Note: the PDK is modified. The flow below ran on IHP SG13G2 with a modified .lib file, in which the cells' delays, pin capacitances and power were randomly rescaled. The results are therefore not those of the original IHP SG13G2. The other PDK files (.lef, .gds, wire RC) are unchanged.

[src/rtl/mdu_seq.sv]
// mdu_seq: iterative multiply/divide sequencer that owns the HI/LO registers.
// It runs mult/multu as radix-2 shift-add and div/divu as restoring
// shift-subtract, producing one bit per RUN cycle.
// Optional feature macro: MDU_EARLY_OUT_EN. When it is defined, a multiply
// leaves RUN as soon as the remaining multiplier bits are all zero.
module mdu_seq #(
    parameter int WIDTH = 32
) (
    input  logic             clk,
    input  logic             rst,
    input  logic             start,
    input  logic [1:0]       op,
    input  logic [WIDTH-1:0] a,
    input  logic [WIDTH-1:0] b,
    input  logic             hi_we,
    input  logic             lo_we,
    input  logic [WIDTH-1:0] wdata,
    output logic             busy,
    output logic             done,
    output logic [WIDTH-1:0] hi,
    output logic [WIDTH-1:0] lo
);
    localparam int CW = $clog2(WIDTH);

    typedef enum logic [1:0] {IDLE, RUN, FIX, DONE} state_t;

    state_t             state, state_nxt;
    logic [CW-1:0]      cnt;
    logic [2*WIDTH-1:0] acc, acc_nxt, prod;   // {hi half, lo half} working register
    logic [WIDTH-1:0]   opnd;                 // multiplicand or divisor magnitude
    logic               is_div, sgn_q, sgn_r;
    logic               launch, go_fix, early;
    logic [WIDTH-1:0]   a_mag, b_mag, res_hi, res_lo;
    logic [WIDTH:0]     sum, rsh, diff;

    // A start is only accepted while the sequencer is idle or finishing.
    assign launch = start && (state == IDLE || state == DONE);
    // Signed ops work on magnitudes; the signs are reapplied in FIX.
    assign a_mag  = (op[0] && a[WIDTH-1]) ? -a : a;
    assign b_mag  = (op[0] && b[WIDTH-1]) ? -b : b;

    // Launches that need no iteration go straight to FIX.
`ifdef MDU_EARLY_OUT_EN
    assign go_fix = (b == '0);
`else
    assign go_fix = op[1] && (b == '0);
`endif

    // State register.
    always_ff @(posedge clk) begin
        if (rst) state <= IDLE;
        else     state <= state_nxt;
    end

    // Next-state logic.
    always_comb begin
        state_nxt = state;
        case (state)
            IDLE, DONE: state_nxt = launch ? (go_fix ? FIX : RUN) : IDLE;
            RUN:        if (cnt == '0 || early) state_nxt = FIX;
            FIX:        state_nxt = DONE;
            default:    state_nxt = IDLE;
        endcase
    end

    // Status outputs are decoded from the state.
    always_comb begin
        busy = (state == RUN) || (state == FIX);
        done = (state == DONE);
    end

    // One iteration step and the sign-corrected result.
    always_comb begin
        sum  = {1'b0, acc[2*WIDTH-1:WIDTH]} + {1'b0, opnd};
        rsh  = {acc[2*WIDTH-1:WIDTH], acc[WIDTH-1]};
        diff = rsh - {1'b0, opnd};
        if (is_div)
            acc_nxt = diff[WIDTH] ? {rsh[WIDTH-1:0], acc[WIDTH-2:0], 1'b0}
                                  : {diff[WIDTH-1:0], acc[WIDTH-2:0], 1'b1};
        else
            acc_nxt = acc[0] ? {sum, acc[WIDTH-1:1]} : {1'b0, acc[2*WIDTH-1:1]};
        early = 1'b0;
        prod  = acc;
`ifdef MDU_EARLY_OUT_EN
        // cnt low bits of acc_nxt are the multiplier bits not yet consumed.
        early = !is_div && ((acc_nxt[WIDTH-1:0] & ~({WIDTH{1'b1}} << cnt)) == '0);
        // cnt holds the skipped shifts (zero after a full-length run).
        prod  = acc >> cnt;
`endif
        if (sgn_q) prod = -prod;
        if (is_div) begin
            res_lo = sgn_q ? -acc[WIDTH-1:0] : acc[WIDTH-1:0];
            res_hi = sgn_r ? -acc[2*WIDTH-1:WIDTH] : acc[2*WIDTH-1:WIDTH];
        end else begin
            res_lo = prod[WIDTH-1:0];
            res_hi = prod[2*WIDTH-1:WIDTH];
        end
    end

    // Operand latch at launch, then one iteration per RUN cycle.
    always_ff @(posedge clk) begin
        if (rst) begin
            cnt    <= '0;
            acc    <= '0;
            opnd   <= '0;
            is_div <= 1'b0;
            sgn_q  <= 1'b0;
            sgn_r  <= 1'b0;
        end else if (launch) begin
            cnt    <= CW'(WIDTH - 1);
            is_div <= op[1];
            opnd   <= op[1] ? b_mag : a_mag;
            if (op[1] && b == '0) begin
                // Divide by zero: hi = raw dividend, lo = all ones, no sign fix.
                acc   <= {a, {WIDTH{1'b1}}};
                sgn_q <= 1'b0;
                sgn_r <= 1'b0;
            end else begin
                acc   <= {{WIDTH{1'b0}}, (op[1] ? a_mag : b_mag)};
                sgn_q <= op[0] && (a[WIDTH-1] ^ b[WIDTH-1]);
                sgn_r <= op[0] && op[1] && a[WIDTH-1];
            end
        end else if (state == RUN) begin
            acc <= acc_nxt;
            if (state_nxt == RUN) cnt <= cnt - CW'(1);
        end
    end

    // HI/LO: the result is written in FIX; mthi/mtlo only apply while not busy.
    always_ff @(posedge clk) begin
        if (rst) begin
            hi <= '0;
            lo <= '0;
        end else if (state == FIX) begin
            hi <= res_hi;
            lo <= res_lo;
        end else if (state == IDLE || state == DONE) begin
            if (hi_we) hi <= wdata;
            if (lo_we) lo <= wdata;
        end
    end
endmodule

[config.mk]
export PLATFORM = ihp-sg13g2
export DESIGN_NAME = mdu_seq
export DESIGN_NICKNAME = d
export VERILOG_FILES = /design/src/rtl/mdu_seq.sv
export SDC_FILE = /design/constraint.sdc
export NUM_CORES = 1
export LEC_CHECK = 0
export BUFFER_PORTS_ARGS = -buffer_cell sg13g2_buf_2
export CAP_MARGIN = 10
export CORE_UTILIZATION = 62
export DETAILED_ROUTE_END_ITERATION = 16
export LIB_FILES = /design/modified/sg13g2_stdcell_typ_1p20V_25C.lib
export PLACE_DENSITY = 0.83
export SKIP_CTS_REPAIR_TIMING = 1
export SLEW_MARGIN = 15
export SYNTH_ARGS = -nofsm -noshare
export SYNTH_HDL_FRONTEND = slang
export SYNTH_SLANG_ARGS = --single-unit
[constraint.sdc]
create_clock -name clk -period 4.6 [get_ports clk]
set_clock_uncertainty 0.05 [all_clocks]
set_input_delay 0.92 -clock clk [delete_from_list [all_inputs] [get_ports clk]]
set_output_delay 0.92 -clock clk [all_outputs]
set_load 0.01 [all_outputs]
[ihp-sg13g2_excerpts/config.mk]
# Excerpt of ihp-sg13g2/config.mk
# The design's config.mk overrides what is set with ?=.
export DONT_USE_CELLS += \
sg13g2_lgcp_1 \
sg13g2_sighold \
sg13g2_slgcp_1 \
sg13g2_dfrbp_2
export CORE_MARGIN ?= 17.5
export PLACE_DENSITY ?= 0.65
export MIN_ROUTING_LAYER    ?= Metal2
export MAX_ROUTING_LAYER    ?= Metal5
[ihp-sg13g2_excerpts/tech.lef]
# Excerpt of ihp-sg13g2/lef/sg13g2_tech.lef
LAYER Metal2
  TYPE ROUTING ;
  DIRECTION VERTICAL ;
  PITCH 0.48 ;
  WIDTH 0.20 ;
END Metal2
LAYER Metal3
  TYPE ROUTING ;
  DIRECTION HORIZONTAL ;
  PITCH 0.42 ;
  WIDTH 0.20 ;
END Metal3
LAYER Metal4
  TYPE ROUTING ;
  DIRECTION VERTICAL ;
  PITCH 0.48 ;
  WIDTH 0.20 ;
END Metal4
LAYER Metal5
  TYPE ROUTING ;
  DIRECTION HORIZONTAL ;
  PITCH 0.42 ;
  WIDTH 0.20 ;
END Metal5
# Excerpt of ihp-sg13g2/lef/sg13g2_stdcell.lef
SITE CoreSite
  CLASS CORE ;
  SIZE 0.48 BY 3.78 ;
END CoreSite
[ihp-sg13g2_excerpts/setRC.tcl]
# Excerpt of ihp-sg13g2/setRC.tcl
# Resistance in kohm and capacitance in pF, per um of wire. Final timing uses extracted values instead.
set_layer_rc -layer Metal2 -resistance 2.53519E-03 -capacitance 1.69121E-04
set_layer_rc -layer Metal3 -resistance 1.54329E-03 -capacitance 1.82832E-04
set_layer_rc -layer Metal4 -resistance 6.31424E-04 -capacitance 1.66454E-04
set_layer_rc -layer Metal5 -resistance 6.84051E-04 -capacitance 8.57431E-05
set_wire_rc -signal -resistance 2.07259E-03 -capacitance 1.73072E-04
set_wire_rc -clock -resistance 2.48603E-03 -capacitance 1.44812E-04
[ihp-sg13g2_excerpts/modified/cells.lib]
/* modified .lib (not the original values) */
/* Excerpt of the modified library that the flow read. Cells: for some kinds of gate, the type with
   the most total area after synthesis of the first run. It also covers part of the worst setup path
   after synthesis of the first run. Some of that path's arcs have their delay table, with only the
   index points near the path's slews and loads. Further tables are examples, with their first few
   index points only. Everything else is left out. */
/* /design/modified/sg13g2_stdcell_typ_1p20V_25C.lib (modified) */
library (sg13g2_stdcell_typ_1p20V_25C) {
  delay_model : table_lookup;
  capacitive_load_unit (1,pf);
  leakage_power_unit : "1pW";
  time_unit : "1ns";
  voltage_unit : "1V";
  input_threshold_pct_fall : 50;
  input_threshold_pct_rise : 50;
  nom_voltage : 1.2;
  output_threshold_pct_fall : 50;
  output_threshold_pct_rise : 50;
  slew_lower_threshold_pct_fall : 20;
  slew_lower_threshold_pct_rise : 20;
  slew_upper_threshold_pct_fall : 80;
  slew_upper_threshold_pct_rise : 80;
  power_lut_template (POWER_7x7ds1) {
    variable_1 : input_transition_time;
    variable_2 : total_output_net_capacitance;
  }
  lu_table_template (TIMING_DELAY_7x7ds1) {
    variable_1 : input_net_transition;
    variable_2 : total_output_net_capacitance;
  }
  power_lut_template (passive_POWER_7x1ds1) {
    variable_1 : input_transition_time;
  }
  cell (sg13g2_a21oi_1) {
    area : 9.072;
    cell_leakage_power : 168.281;
    pin (Y) {
      direction : "output";
      function : "!((A1*A2)+B1)";
      timing () {
        related_pin : "A2";
        timing_sense : negative_unate;
        timing_type : combinational;
        cell_fall (TIMING_DELAY_7x7ds1) {
          index_1 ("0.0966, 0.174");
          index_2 ("0.001, 0.0234");
          values ( \
            "0.122568, 0.296735", \
            "0.15456, 0.35139" \
          );
        }
      }
      internal_power () {
        related_pin : "B1";
        rise_power (POWER_7x7ds1) {
          index_1 ("0.0186, 0.0966, 0.174");
          index_2 ("0.001, 0.0234");
          values ( \
            "0.00224888, 0.00269757", \
            "0.00218927, 0.00244801", \
            "0.00234369, 0.00237125" \
          );
        }
      }
    }
    pin (A1) {
      direction : "input";
      capacitance : 0.00277281;
    }
    pin (A2) {
      direction : "input";
      capacitance : 0.00280553;
    }
    pin (B1) {
      direction : "input";
      capacitance : 0.00264803;
    }
  }
  cell (sg13g2_and2_1) {
    area : 9.072;
    cell_leakage_power : 167.884;
    pin (X) {
      direction : "output";
      function : "(A*B)";
      timing () {
        related_pin : "A";
        timing_sense : positive_unate;
        timing_type : combinational;
        cell_rise (TIMING_DELAY_7x7ds1) {
          index_1 ("0.0186, 0.0966, 0.174");
          index_2 ("0.001, 0.0234, 0.039");
          values ( \
            "0.0954684, 0.194518, 0.25745", \
            "0.141822, 0.242273, 0.305096", \
            "0.17224, 0.273881, 0.337029" \
          );
        }
      }
    }
    pin (A) {
      direction : "input";
      capacitance : 0.00249171;
    }
    pin (B) {
      direction : "input";
      capacitance : 0.0024854;
    }
  }
  cell (sg13g2_buf_1) {
    area : 7.2576;
    cell_leakage_power : 116.936;
    pin (X) {
      direction : "output";
      function : "A";
      timing () {
        related_pin : "A";
        timing_sense : positive_unate;
        timing_type : combinational;
        cell_fall (TIMING_DELAY_7x7ds1) {
          index_1 ("0.0186, 0.0966, 0.174");
          index_2 ("0.001, 0.0234");
          values ( \
            "0.0774665, 0.1586", \
            "0.125658, 0.20894", \
            "0.154969, 0.240292" \
          );
        }
      }
    }
    pin (A) {
      direction : "input";
      capacitance : 0.00235393;
    }
  }
  cell (sg13g2_dfrbpq_1) {
    area : 48.9888;
    cell_leakage_power : 714.722;
    pin (Q) {
      direction : "output";
      function : "IQ";
      timing () {
        related_pin : "CLK";
        timing_sense : non_unate;
        timing_type : rising_edge;
        cell_rise (TIMING_DELAY_7x7ds1) {
          index_1 ("0.0186, 0.0966, 0.174");
          index_2 ("0.001, 0.0234, 0.039");
          values ( \
            "0.196953, 0.279161, 0.333739", \
            "0.244293, 0.327225, 0.381949", \
            "0.276636, 0.359415, 0.414125" \
          );
        }
      }
    }
    pin (CLK) {
      direction : "input";
      capacitance : 0.00254811;
      internal_power () {
        rise_power (passive_POWER_7x1ds1) {
          index_1 ("0.0186, 0.0966, 0.174");
          values ( \
            "0.00950025, 0.00916803, 0.00919073" \
          );
        }
      }
    }
    pin (D) {
      direction : "input";
      capacitance : 0.00130605;
    }
    pin (RESET_B) {
      direction : "input";
      capacitance : 0.00467973;
    }
    ff (IQ,IQN) {
      clear : "RESET_B'";
      clocked_on : "CLK";
      next_state : "D";
    }
  }
  cell (sg13g2_inv_1) {
    area : 5.4432;
    cell_leakage_power : 124.116;
    pin (Y) {
      direction : "output";
      function : "!(A)";
      timing () {
        related_pin : "A";
        timing_sense : negative_unate;
        timing_type : combinational;
        cell_rise (TIMING_DELAY_7x7ds1) {
          index_1 ("0.0186, 0.0966, 0.174");
          index_2 ("0.001, 0.0234");
          values ( \
            "0.0320809, 0.132439", \
            "0.0621401, 0.198711", \
            "0.0771565, 0.251207" \
          );
        }
      }
    }
    pin (A) {
      direction : "input";
      capacitance : 0.00295347;
    }
  }
  cell (sg13g2_mux2_1) {
    area : 18.144;
    cell_leakage_power : 403.996;
    pin (X) {
      direction : "output";
      function : "(!S*A0)+(S*A1)";
      timing () {
        related_pin : "A0";
        timing_sense : positive_unate;
        timing_type : combinational;
        cell_rise (TIMING_DELAY_7x7ds1) {
          index_1 ("0.0186, 0.0966");
          index_2 ("0.001, 0.0234, 0.039");
          values ( \
            "0.093315, 0.176728, 0.229158", \
            "0.135262, 0.219067, 0.271612" \
          );
        }
      }
    }
    pin (A0) {
      direction : "input";
      capacitance : 0.00333666;
    }
    pin (A1) {
      direction : "input";
      capacitance : 0.00346153;
    }
    pin (S) {
      direction : "input";
      capacitance : 0.00606037;
    }
  }
  cell (sg13g2_nand2_1) {
    area : 7.2576;
    cell_leakage_power : 86.1203;
    pin (Y) {
      direction : "output";
      function : "!(A*B)";
    }
    pin (A) {
      direction : "input";
      capacitance : 0.00282821;
    }
    pin (B) {
      direction : "input";
      capacitance : 0.00291856;
    }
  }
  cell (sg13g2_nand4_1) {
    area : 10.8864;
    pin (Y) {
      direction : "output";
      function : "!(A*B*C*D)";
      timing () {
        related_pin : "C";
        timing_sense : negative_unate;
        timing_type : combinational;
        cell_fall (TIMING_DELAY_7x7ds1) {
          index_1 ("0.174, 0.3294");
          index_2 ("0.001, 0.0234, 0.039");
          values ( \
            "0.189055, 0.482282, 0.672654", \
            "0.229825, 0.554386, 0.750836" \
          );
        }
      }
    }
    pin (A) {
      direction : "input";
      capacitance : 0.00281361;
    }
    pin (B) {
      direction : "input";
      capacitance : 0.00295013;
    }
    pin (C) {
      direction : "input";
      capacitance : 0.00296849;
    }
    pin (D) {
      direction : "input";
      capacitance : 0.00293935;
    }
  }
  cell (sg13g2_nor2_1) {
    area : 7.2576;
    cell_leakage_power : 104.484;
    pin (Y) {
      direction : "output";
      function : "!(A+B)";
      timing () {
        related_pin : "B";
        timing_sense : negative_unate;
        timing_type : combinational;
        cell_rise (TIMING_DELAY_7x7ds1) {
          index_1 ("0.0186, 0.0966");
          index_2 ("0.001, 0.0234, 0.039");
          values ( \
            "0.036507, 0.172921, 0.265716", \
            "0.0600678, 0.209284, 0.302182" \
          );
        }
      }
    }
    pin (A) {
      direction : "input";
      capacitance : 0.00273661;
    }
    pin (B) {
      direction : "input";
      capacitance : 0.00262715;
    }
  }
  cell (sg13g2_o21ai_1) {
    area : 9.072;
    cell_leakage_power : 131.706;
    pin (Y) {
      direction : "output";
      function : "!((A1+A2)*B1)";
      timing () {
        related_pin : "A1";
        timing_sense : negative_unate;
        timing_type : combinational;
        cell_rise (TIMING_DELAY_7x7ds1) {
          index_1 ("0.0186, 0.0966, 0.174");
          index_2 ("0.001, 0.0234, 0.039");
          values ( \
            "0.0768677, 0.257171, 0.380632", \
            "0.109651, 0.294437, 0.418223", \
            "0.130967, 0.32633, 0.450569" \
          );
        }
      }
    }
    pin (A1) {
      direction : "input";
      capacitance : 0.00350641;
    }
    pin (A2) {
      direction : "input";
      capacitance : 0.00347422;
    }
    pin (B1) {
      direction : "input";
      capacitance : 0.00333802;
    }
  }
  cell (sg13g2_or2_1) {
    area : 9.072;
    cell_leakage_power : 160.853;
    pin (X) {
      direction : "output";
      function : "(A+B)";
    }
    pin (A) {
      direction : "input";
      capacitance : 0.001975;
    }
    pin (B) {
      direction : "input";
      capacitance : 0.0018377;
    }
  }
  cell (sg13g2_or3_1) {
    area : 12.7008;
    pin (X) {
      direction : "output";
      function : "(A+B+C)";
      timing () {
        related_pin : "C";
        timing_sense : positive_unate;
        timing_type : combinational;
        cell_fall (TIMING_DELAY_7x7ds1) {
          index_1 ("0.0186, 0.0966, 0.174");
          index_2 ("0.001, 0.0234, 0.039");
          values ( \
            "0.170086, 0.282914, 0.34091", \
            "0.213371, 0.327181, 0.384719", \
            "0.248191, 0.363975, 0.422226" \
          );
        }
      }
    }
    pin (A) {
      direction : "input";
      capacitance : 0.00207538;
    }
    pin (B) {
      direction : "input";
      capacitance : 0.0020221;
    }
    pin (C) {
      direction : "input";
      capacitance : 0.00192246;
    }
  }
  cell (sg13g2_tiehi) {
    area : 7.2576;
    cell_leakage_power : 60.9694;
    pin (L_HI) {
      direction : "output";
      function : "1";
    }
  }
  cell (sg13g2_xnor2_1) {
    area : 14.5152;
    cell_leakage_power : 313.575;
    pin (Y) {
      direction : "output";
      function : "!(A^B)";
      timing () {
        related_pin : "A";
        timing_sense : non_unate;
        timing_type : combinational;
        cell_rise (TIMING_DELAY_7x7ds1) {
          index_1 ("0.0186, 0.0966");
          index_2 ("0.001, 0.0234, 0.039");
          values ( \
            "0.0582038, 0.199464, 0.295691", \
            "0.0876734, 0.233884, 0.330501" \
          );
        }
      }
      internal_power () {
        related_pin : "B";
        rise_power (POWER_7x7ds1) {
          index_1 ("0.0186, 0.0966, 0.174");
          index_2 ("0.001, 0.0234");
          values ( \
            "0.0103411, 0.0102981", \
            "0.00990271, 0.0101077", \
            "0.00990996, 0.0101258" \
          );
        }
      }
    }
    pin (A) {
      direction : "input";
      capacitance : 0.00539692;
    }
    pin (B) {
      direction : "input";
      capacitance : 0.00488478;
    }
  }
}
The following results are with the modified .lib, not the original.
The excerpt's cells in the synthesized netlist of the first run.
Instances and area: dfrbpq_1 (number 170, area 8328.1 sq um); xnor2_1 (number 186, area 2699.8 sq um); a21oi_1 (number 280, area 2540.2 sq um); o21ai_1 (number 234, area 2122.8 sq um); nor2_1 (number 291, area 2112.0 sq um); nand2_1 (number 284, area 2061.2 sq um); buf_1 (number 242, area 1756.3 sq um); mux2_1 (number 25, area 453.6 sq um); inv_1 (number 72, area 391.9 sq um); and2_1 (number 34, area 308.4 sq um); or2_1 (number 33, area 299.4 sq um); nand4_1 (number 17, area 185.1 sq um); or3_1 (number 14, area 177.8 sq um); tiehi (number 1, area 7.3 sq um); types not in the excerpt (25) (number 522, area 6064.1 sq um); all cells (number 2405, area 29508.0 sq um).

Slew, load and delay along the worst setup path after synthesis of the first run. Ideal clock, no wire load.

Kind: input to register. Arrival at the input port: 0.9200 ns.

Arcs: buf_4 (timing arc A to X, edges fall to fall, input transition 0.0000 ns, fanout 6, load 0.0169 pF, cell delay 0.0948 ns); nor4_1 (timing arc B to Y, edges fall to rise, input transition 0.0402 ns, fanout 3, load 0.0083 pF, cell delay 0.2114 ns); nand4_1 (timing arc C to Y, edges rise to fall, input transition 0.2056 ns, fanout 3, load 0.0066 pF, cell delay 0.2716 ns); or4_1 (timing arc B to X, edges fall to fall, input transition 0.1895 ns, fanout 2, load 0.0054 pF, cell delay 0.3742 ns); nor2_1 (timing arc B to Y, edges fall to rise, input transition 0.0766 ns, fanout 3, load 0.0088 pF, cell delay 0.1048 ns); nand4_1 (timing arc B to Y, edges rise to fall, input transition 0.1015 ns, fanout 1, load 0.0023 pF, cell delay 0.1682 ns); buf_1 (timing arc A to X, edges fall to fall, input transition 0.1127 ns, fanout 4, load 0.0111 pF, cell delay 0.1694 ns); nor4_1 (timing arc D to Y, edges fall to rise, input transition 0.0677 ns, fanout 3, load 0.0086 pF, cell delay 0.1836 ns); nand3_1 (timing arc C to Y, edges rise to fall, input transition 0.2130 ns, fanout 1, load 0.0023 pF, cell delay 0.1770 ns); buf_1 (timing arc A to X, edges fall to fall, input transition 0.0941 ns, fanout 4, load 0.0128 pF, cell delay 0.1678 ns); or3_1 (timing arc C to X, edges fall to fall, input transition 0.0739 ns, fanout 1, load 0.0027 pF, cell delay 0.2093 ns); buf_2 (timing arc A to X, edges fall to fall, input transition 0.0511 ns, fanout 2, load 0.0051 pF, cell delay 0.1201 ns); nor2_1 (timing arc A to Y, edges fall to rise, input transition 0.0335 ns, fanout 1, load 0.0091 pF, cell delay 0.0969 ns); buf_8 (timing arc A to X, edges rise to rise, input transition 0.1142 ns, fanout 9, load 0.0318 pF, cell delay 0.1641 ns); buf_2 (timing arc A to X, edges rise to rise, input transition 0.0492 ns, fanout 10, load 0.0284 pF, cell delay 0.1662 ns); a21oi_1 (timing arc A2 to Y, edges rise to fall, input transition 0.1015 ns, fanout 1, load 0.0027 pF, cell delay 0.1381 ns); a221oi_1 (timing arc B2 to Y, edges fall to rise, input transition 0.0948 ns, fanout 1, load 0.0013 pF, cell delay 0.2337 ns).

Data arrival time: 3.9711 ns. Required time: 4.3497 ns. Slack: 0.3786 ns.

The following results are with the modified .lib, not the original.
==> flow_metrics.py, run 1 <==
metrics = {
    "outcome": {
        "outcome": "finished, violations left",
        "failed_checks": "fanout limit",
    },
    "setup_path": {
        "r2r_slack_ps": 110,
        "startpoint_type": "flip-flop",
        "worstPathArrival_ps": 4800,
        "cpMostUsedCell": "a221oi_1",
        "slowest_delay_ps": 430,
        "end_kind": "flip-flop",
        "worst_path_max_delay_cell": "or4_1",
        "crit_chain": "nand2b_2, a221oi_1, a21oi_1, nor4_2, a21oi_2, or4_1, a221oi_1, a221oi_1, or3_1, nand2_1, buf_4, buf_4, nor2_1, xnor2_1, a221oi_1",
        "crit_family": "compound AO/OA/AOI/OAI gates",
        "worstPathMaxFanout": 7,
        "worstPathRequired_ps": 4920,
        "critPathKind": "reg -> reg",
        "crit_buf_inv": 2,
    },
    "flow_run": {
        "maxCapViolCount": 0,
    },
    "sta": {
        "finalHoldViolations": 0,
        "maxSlewHeadroom": 0.7702,
        "holdWs_ps": 338.9,
        "drv_fanout": 1,
        "fin_crit_sh": 0.9756,
        "finalMaxSlewViolations": 0,
        "fmax_mhz": 222.8,
        "rsz0062_at_grt": "yes",
        "period_needed_ps": 4488,
        "setup_viol": 0,
        "worst_pin_slew_ps": 576.2,
    },
    "global_route": {
        "grt_pass1_wl_microns": 125100,
        "grt_usage": 0.1668,
        "antenna_found_initial": 0,
        "overflow": 0,
        "grt_max_degree": 17,
        "grt_pass1_vias": 17330,
    },
    "logic_synthesis": {
        "ys_seq_elements": 170,
        "synth_area_sq_um": 29510,
        "synth_cells": 2405,
        "synth_seq_area_share": 0.2822,
        "avgSynthCellArea_sq_um": 12.27,
        "ys_warn_count": 1,
        "synth.distinct_cells": 39,
    },
    "die": {
        "core_area_sq_um": 46850,
        "rows": 57,
        "die_h_microns": 253.2,
        "initial_core_util": 0.6299,
        "die_w_microns": 253.2,
        "die_area_sq_um": 64090,
        "io_pins": 169,
        "tap_cells": 0,
    },
    "power_and_ir_drop": {
        "power_w": 0.005662,
        "peakVddDrop_uv": 8267,
        "power.leakage_nw": 1157,
        "power.density_nw_per_um2": 169.2,
    },
    "placed_design": {
        "place_hpwl_microns": 67590,
        "placed_cells": 2704,
        "dpl_cell_area_sq_um": 31770,
        "gp_congestion": 0.5890,
        "port_buffers": 168,
    },
    "clocking": {
        "cts_inserted_buffers": 49,
        "clk_latency_ps": 600,
        "cts_max_level": 5,
        "cts.sinks": 170,
        "clockBufferDepth": 3,
        "cts.clk_slew.worst_paths_ps": 50,
        "cts-root-buf": "buf_8",
        "cts_tree": "built",
    },
    "layout": {
        "antenna_cells": 0,
        "design_area_sq_um": 33460,
        "final_util": 0.7143,
        "final_cells": 2773,
        "area_growth_pct": 13.40,
        "nets": 2868,
        "drive_above_1_share": 0.09484,
    },
    "drt": {
        "drtAntennaViolNets": 0,
        "drt_iter0_drc": 2105,
        "via_count": 18880,
        "drt_wl_total_microns": 83500,
        "viasPerCell": 6.808,
        "dr.pass1.iters": 5,
        "routedWlPerCell_microns": 30.11,
        "drc": 0,
    },
    "min_path": {
        "hold_class": "reg -> reg",
    },
}
[metrics by stage]
step	setup TNS [ps]	worst slack, ps
floorplan	0	378.6
global placement	-1002	-147.5
global route	-333.3	-79.28
CTS	0	8.870
detailed placement	-7840	-380.8
finish	0	112.1
[per-layer routing]
layer	up-vias	wire (microns)	GRT usage
Metal1	8813	-	-
Metal3	1377	34850	0.2467
Metal5	-	218	0.0005886
Metal4	28	10430	0.02385
Metal2	8660	38000	0.4168
[path summary, 6_finish.rpt]
path | from | end | cells after the start
setup / recovery | acc[37] | acc[41] | 15
hold / removal | hi[9] | hi[9] | 2
hold reg to reg | hi[9] | hi[9] | 2
setup reg to reg | acc[37] | acc[41] | 15
[worst register-to-register path: stages (launching register included)]
cell,delay (ps)
dfrbpq_1,230
nand2b_2,180
a221oi_1,380
a21oi_1,260
nor4_2,350
a21oi_2,230
or4_1,430
a221oi_1,360
a221oi_1,290
or3_1,350
nand2_1,170
buf_4,250
buf_4,230
nor2_1,70
xnor2_1,100
a221oi_1,320
[cells by family (layout without fill, tap and decap cells)]
family          count (synthesis)  after routing  synth area share
xor+xnor                      233            233            0.1146
buf+inv                       373            572           0.09814
other cells                     1            170         0.0002460
simple gates                  938            938            0.2632
mux                            25             25           0.01537
compound gates                665            665            0.2262
flops                         170            170            0.2822
[layout make-up]
cell class / count / area, sq um
Sequential cell: 170 / 8328
Tie cell: 170 / 1234
Fill cell: 2340 / 13390
Inverter: 74 / 410.1
Clock buffer: 59 / 1595
Multi-Input combinational cell: 1861 / 18290
Timing Repair Buffer: 439 / 3602
[registers in the layout (all words and copies together), names as in the netlist]
register / flops
acc: 64
hi: 32
lo: 32
opnd: 32
cnt: 5
state: 2
is_div: 1
sgn_q: 1
sgn_r: 1
[Yosys cell counts]
cell type | instances | area, sq um
a21o_1 | 23 | 292.1
a21oi_1 | 280 | 2540
a21oi_2 | 5 | 72.58
a221oi_1 | 85 | 1234
a22oi_1 | 38 | 412.2
and2_1 | 34 | 308.4
and2_2 | 1 | 10.89
and3_1 | 9 | 114.3
and3_2 | 2 | 25.40
and4_1 | 10 | 145.2
buf_1 | 242 | 1756
buf_2 | 33 | 299.4
buf_4 | 15 | 217.7
buf_8 | 9 | 212.3
dfrbpq_1 | 170 | 8328
inv_1 | 72 | 391.9
inv_2 | 1 | 7.258
inv_4 | 1 | 10.89
mux2_1 | 25 | 453.6
nand2_1 | 284 | 2061
nand2b_1 | 48 | 435.5
nand2b_2 | 1 | 14.52
nand3_1 | 59 | 535.2
nand3b_1 | 4 | 50.80
nand4_1 | 17 | 185.1
nor2_1 | 291 | 2112
nor2b_1 | 32 | 290.3
nor2b_2 | 1 | 12.70
nor3_1 | 66 | 598.8
nor3_2 | 1 | 16.33
nor4_1 | 23 | 250.4
nor4_2 | 1 | 21.77
o21ai_1 | 234 | 2123
or2_1 | 33 | 299.4
or3_1 | 14 | 177.8
or4_1 | 7 | 101.6
tiehi | 1 | 7.258
xnor2_1 | 186 | 2700
xor2_1 | 47 | 682.2
[power breakdown]
group | switching, W | internal [W]
Combinational | 0.00119 | 0.000814
Clock | 0.000546 | 0.00105
Sequential | 0.000141 | 0.00192
Total | 0.00188 | 0.00378
[cell usage in the layout, fill, tap and decap left out, types with 9 or more instances in the layout]
| master | instances |
|---|---|
| or3_1 | 14 |
| mux2_1 | 25 |
| nand3_1 | 59 |
| a21o_1 | 22 |
| buf_1 | 252 |
| o21ai_1 | 234 |
| buf_16 | 16 |
| dfrbpq_1 | 170 |
| and2_1 | 34 |
| or2_1 | 33 |
| buf_8 | 36 |
| a221oi_1 | 85 |
| and4_1 | 10 |
| xnor2_1 | 186 |
| nand2b_1 | 48 |
| nor4_1 | 22 |
| inv_1 | 72 |
| and3_1 | 9 |
| nor3_1 | 66 |
| tiehi | 170 |
| nor2b_1 | 32 |
| nand4_1 | 17 |
| nand2_1 | 284 |
| a22oi_1 | 38 |
| nor2_1 | 290 |
| xor2_1 | 47 |
| buf_2 | 188 |
| a21oi_1 | 280 |
No activity file was read; power rests on OpenSTA's default activity.
==> run 2: changes to the inputs <==
Settings changed: CORE_ASPECT_RATIO from default to 0.8.
The following results are with the modified .lib, not the original.
==> run 2 against run 1 <==
Against the previous run: the flow still finishes with violations (fanout limit); clock power about the same; clock-buffer cell count is the same; total power rose by 0.81%; cell area up 0.29%; via count decreased by 0.42%; largest cell class unchanged; highest routed layer unchanged.
==> flow_metrics.py, run 2 (synthesis gave the netlist of run 1 again) <==
metrics = {
    "outcome": {
        "outcome": "finished, violations left",
        "failed_checks": "fanout limit",
    },
    "power_and_ir_drop": {
        "peakVddDrop_uv": 8599,
        "power_w": 0.005707,
        "power.density_nw_per_um2": 170.1,
        "power.leakage_nw": 1152,
    },
    "clocking": {
        "cts_inserted_buffers": 49,
        "cts-root-buf": "buf_8",
        "cts.sinks": 170,
        "clockBufferDepth": 3,
        "clk_latency_ps": 610,
        "cts_max_level": 5,
        "cts.clk_slew.worst_paths_ps": 40,
        "cts_tree": "built",
    },
    "die": {
        "initial_core_util": 0.6290,
        "core_area_sq_um": 46910,
        "io_pins": 169,
        "rows": 51,
        "die_area_sq_um": 64190,
        "die_w_microns": 278.9,
        "tap_cells": 0,
        "die_h_microns": 230.1,
    },
    "setup_path": {
        "worstPathRequired_ps": 4990,
        "critPathCapture": "acc[59]",
        "end_kind": "flip-flop",
        "worstPathArrival_ps": 4790,
        "r2r_slack_ps": 200,
        "critPathKind": "reg -> reg",
        "reg2reg_to": "acc[59]",
        "reg2reg_depth": 16,
        "worstPathMaxFanout": 6,
        "startpoint_type": "flip-flop",
        "timing.rr.start": "acc[32]",
        "setup.worst_path.start": "acc[32]",
    },
    "sta": {
        "rsz0062_at_grt": "yes",
        "finalMaxSlewViolations": 0,
        "worst_pin_slew_ps": 548.4,
        "period_needed_ps": 4398,
        "maxSlewHeadroom": 0.7813,
        "holdWs_ps": 332.1,
        "finalHoldViolations": 0,
        "setup_ws_ps": 202.5,
        "fmax_mhz": 227.4,
        "fin_crit_sh": 0.9560,
        "drv_fanout": 1,
        "setup_viol": 0,
    },
    "layout": {
        "final_cell_mix": "nor2_1, nand2_1, a21oi_1, buf_1, o21ai_1",
        "area_growth_pct": 13.73,
        "final_cells": 2780,
        "regMostFlops": "acc",
        "drive_above_1_share": 0.09640,
        "antenna_cells": 0,
        "design_area_sq_um": 33560,
        "nets": 2875,
        "largest_reg_flops": 64,
        "final_common_cell": "nor2_1",
    },
    "drt": {
        "dr.pass1.iters": 5,
        "viasPerCell": 6.762,
        "drc": 0,
        "drt_iter0_drc": 1915,
        "via_count": 18800,
        "drtAntennaViolNets": 0,
        "drt_wl_total_microns": 83940,
        "routedWlPerCell_microns": 30.19,
    },
    "global_route": {
        "antenna_found_initial": 0,
        "grt_max_degree": 17,
        "grt_pass1_vias": 17760,
        "grt_pass1_wl_microns": 126100,
        "grt_usage": 0.1695,
        "overflow": 0,
    },
    "placed_design": {
        "gp_congestion": 0.5627,
        "dp_slack_ps": -270.4,
        "port_buffers": 168,
        "place_hpwl_microns": 67600,
        "placed_cells": 2711,
        "dpl_cell_area_sq_um": 31810,
    },
    "flow_run": {
        "maxCapViolCount": 0,
    },
    "min_path": {
        "hold_class": "reg -> reg",
    },
}
[run 2: stage by stage]
stage / utilization / TNS (ps)
finish: 0.7154 / 0
global route: 0.7154 / -264.9
CTS: 0.7120 / -6.207
detailed placement: 0.6780 / -1502
global placement: 0.6780 / -9.464
floorplan: - / 0
[run 2: cell type report]
| cell class | instances | area, sq um |
|---|---|---|
| Clock buffer | 59 | 1595 |
| Fill cell | 2352 | 13350 |
| Inverter | 74 | 410.1 |
| Multi-Input combinational cell | 1861 | 18320 |
| Sequential cell | 170 | 8328 |
| Tie cell | 170 | 1234 |
| Timing Repair Buffer | 446 | 3676 |
[run 2: how the worst min path moves through the flow]
stage | end | cells past startpoint | slack (ps) | start
after floorplan | hi[25] | 2 | 320 | hi[25]
after global placement | hi[29] | 2 | 310 | hi[29]
after detailed placement | hi[9] | 2 | 320 | hi[9]
after CTS | hi[6] | 2 | 340 | hi[6]
after global routing | hi[6] | 2 | 380 | hi[6]
final | hi[6] | 2 | 330 | hi[6]
[run 2: per-layer routing]
metal | global-route usage | wire length (microns) | up-vias | part of all wire
Metal3 | 0.2694 | 36910 | 1300 | 0.44
Metal4 | 0.01912 | 9074 | 61 | 0.11
Metal5 | 0.0002706 | 477 | - | 0.0057
Metal1 | - | - | 8818 | -
Metal2 | 0.4049 | 37470 | 8620 | 0.45
[run 2: where the power goes]
| part | internal [W] | switching [W] |
|---|---|---|
| clock | 0.00105 | 0.000529 |
| combinational | 0.000851 | 0.00122 |
| sequential | 0.00192 | 0.000142 |
[run 2: worst max-delay path: stages, from the launching register on]
cell	delay, ps
dfrbpq_1	290
nand2b_1	150
a221oi_1	310
buf_2	240
o21ai_1	130
a21o_2	380
a21oi_2	190
or4_1	290
buf_2	220
o21ai_1	120
a221oi_1	350
or3_2	340
buf_1	300
nand4_1	280
xnor2_1	160
a221oi_1	330
nor2_1	100
==> run 3: changes to the inputs <==
Settings changed: CORE_UTILIZATION 62 to 50, CTS_CLUSTER_SIZE from default to 4, PLACE_DENSITY 0.83 to 0.69.
The following results are with the modified .lib, not the original.
==> run 3 against run 2 <==
Against the previous run: critical endpoint is now acc[55]; worst hold slack got worse by 7.7 ps; largest power group is now sequential cells; global-route usage decreased by 3.0 points; the run still ends with fanout limit unresolved; core utilization decreased by 14 points; combinational power about the same.
==> flow_metrics.py, run 3 (synthesis gave the netlist of run 1 again) <==
metrics = {
    "sta": {
        "maxSlewHeadroom": 0.7406,
        "rsz0062_at_grt": "yes",
        "drv_fanout": 1,
        "worst_pin_slew_ps": 650.4,
        "finalHoldViolations": 0,
        "fin_crit_sh": 0.9617,
        "setup_tns_ps": 0,
        "fmax_mhz": 226.0,
        "setup_viol": 0,
        "period_needed_ps": 4424,
        "finalMaxSlewViolations": 0,
    },
    "power_and_ir_drop": {
        "power_frac_seq": 0.362,
        "clkPwrFrac": 0.277,
        "p_sw_frac": 0.3271,
        "p_comb_frac": 0.361,
        "power.net_switching_w": 0.001857,
        "power.density_nw_per_um2": 168.9,
        "power_w": 0.005676,
        "peakVddDrop_uv": 4419,
        "p_int_w": 0.003817,
        "power.leakage_nw": 1883,
    },
    "die": {
        "io_pins": 169,
        "die_w_microns": 306.6,
        "initial_core_util": 0.5050,
        "die_area_sq_um": 77350,
        "tap_cells": 0,
        "core_area_sq_um": 58430,
        "die_h_microns": 252.3,
        "rows": 57,
    },
    "placed_design": {
        "gp_congestion": 0.5504,
        "dpl_cell_area_sq_um": 31850,
        "port_buffers": 168,
        "place_hpwl_microns": 69720,
    },
    "layout": {
        "design_area_sq_um": 33600,
        "regMostFlops": "acc",
        "antenna_cells": 0,
        "largest_reg_flops": 64,
        "nets": 2880,
        "final_cell_mix": "nor2_1, nand2_1, a21oi_1, buf_1, o21ai_1",
        "final_common_cell": "nor2_1",
        "fill_cells": 3373,
        "drive_above_1_share": 0.09551,
        "area_growth_pct": 13.87,
    },
    "setup_path": {
        "reg2reg_depth": 14,
        "worst_path_max_delay_cell": "or4_1",
        "cpMostUsedCell": "a221oi_1",
        "slowest_delay_ps": 450,
        "timing.rr.start": "acc[37]",
        "worstPathArrival_ps": 4740,
        "reg2reg_to": "acc[55]",
        "worstPathMaxFanout": 5,
        "end_kind": "flip-flop",
        "setup.worst_path.start": "acc[37]",
        "crit_chain": "nand2b_2, a221oi_1, a21oi_1, nor4_2, a21oi_2, or4_1, a221oi_1, a221oi_1, o21ai_1, and2_2, buf_8, and3_1, o21ai_1, a221oi_1",
        "startpoint_type": "flip-flop",
        "worstPathRequired_ps": 4910,
        "critPathKind": "reg -> reg",
        "critPathCapture": "acc[55]",
        "r2r_slack_ps": 180,
    },
    "global_route": {
        "overflow": 0,
        "grt_pass1_vias": 17590,
        "antenna_found_initial": 0,
        "grt_max_degree": 17,
        "grt_pass1_wl_microns": 126400,
        "grt_usage": 0.1396,
    },
    "min_path": {
        "hold_class": "reg -> reg",
    },
    "clocking": {
        "clockBufferDepth": 3,
        "cts_inserted_buffers": 49,
        "clk_latency_ps": 610,
        "cts_tree": "built",
        "cts.clk_slew.worst_paths_ps": 40,
        "cts_max_level": 5,
        "cts-root-buf": "buf_8",
        "cts.sinks": 170,
    },
    "outcome": {
        "outcome": "finished, violations left",
        "failed_checks": "fanout limit",
    },
    "drt": {
        "drt_wl_total_microns": 84460,
        "dr.pass1.iters": 5,
        "drc": 0,
        "drt_iter0_drc": 1533,
        "drtAntennaViolNets": 0,
        "viasPerCell": 6.532,
        "routedWlPerCell_microns": 30.33,
        "via_count": 18190,
    },
    "flow_run": {
        "maxCapViolCount": 0,
    },
}
[run 3: cell types whose count changed in the layout (fill, tap and decap cells not counted), moves of 2 or more]
cell	previous run	this run
buf_1	258	269
dfrbpq_1	170	168
dfrbpq_2	0	2
buf_2	190	185
a21oi_1	278	276
a21oi_2	7	9
[run 3: worst min path at each step]
stage                       from     end  slack, ps  cells past startpoint
final                     hi[29]  hi[29]        320                      2
after detailed placement  hi[29]  hi[29]        310                      2
after global placement    hi[29]  hi[29]        310                      2
after global routing      hi[29]  hi[29]        350                      2
after floorplan           hi[25]  hi[25]        320                      2
after CTS                 hi[29]  hi[29]        330                      2
[run 3: power by group through the flow]
| stage | Clock (W) | Combinational [W] | Sequential (W) |
|---|---|---|---|
| global placement | 0 | 0.00190 | 0.00207 |
| finish | 0.00157 | 0.00205 | 0.00205 |
| floorplan | 0 | 0.00149 | 0.00198 |
| CTS | 0.00158 | 0.00195 | 0.00205 |
| detailed placement | 0 | 0.00194 | 0.00207 |
| global route | 0.00165 | 0.00223 | 0.00207 |
[run 3: per-layer routing]
metal,vias up,global-route usage,wire (microns)
Metal3,937,0.2343,38800
Metal2,8366,0.3249,38740
Metal1,8847,-,-
Metal5,-,0.001066,460
Metal4,42,0.006085,6452
[run 3: through the flow]
step                      instances    util  hold slack [ps]  worst slack (ps)
after floorplan                2574       -            324.4             378.6
after global placement         2721  0.5450            313.0            -69.33
after detailed placement       2721  0.5450            314.2            -231.0
after CTS                      2780  0.5723            328.0             57.36
after global routing           2785  0.5751            350.7            -129.3
final                          2785  0.5751            324.5             176.2
[run 3: area by class of cell]
| type | instances | area [sq um] | area share |
|---|---|---|---|
| multi-input combinational | 1861 | 18340 | 0.5457 |
| sequential | 170 | 8332 | 0.2479 |
| timing repair buffer | 451 | 3696 | 0.1100 |
| clock buffer | 59 | 1595 | 0.04746 |
| tie | 170 | 1234 | 0.03672 |
| inverter | 74 | 410.1 | 0.01220 |
[run 3: critical path: cells and delay by family (launching register included)]
family / cells / cell delay (ps)
AO/OA/AOI/OAI: 8 / 2180
AND/OR/NAND/NOR: 5 / 1530
flip-flops: 1 / 240
buffers and inverters: 1 / 200
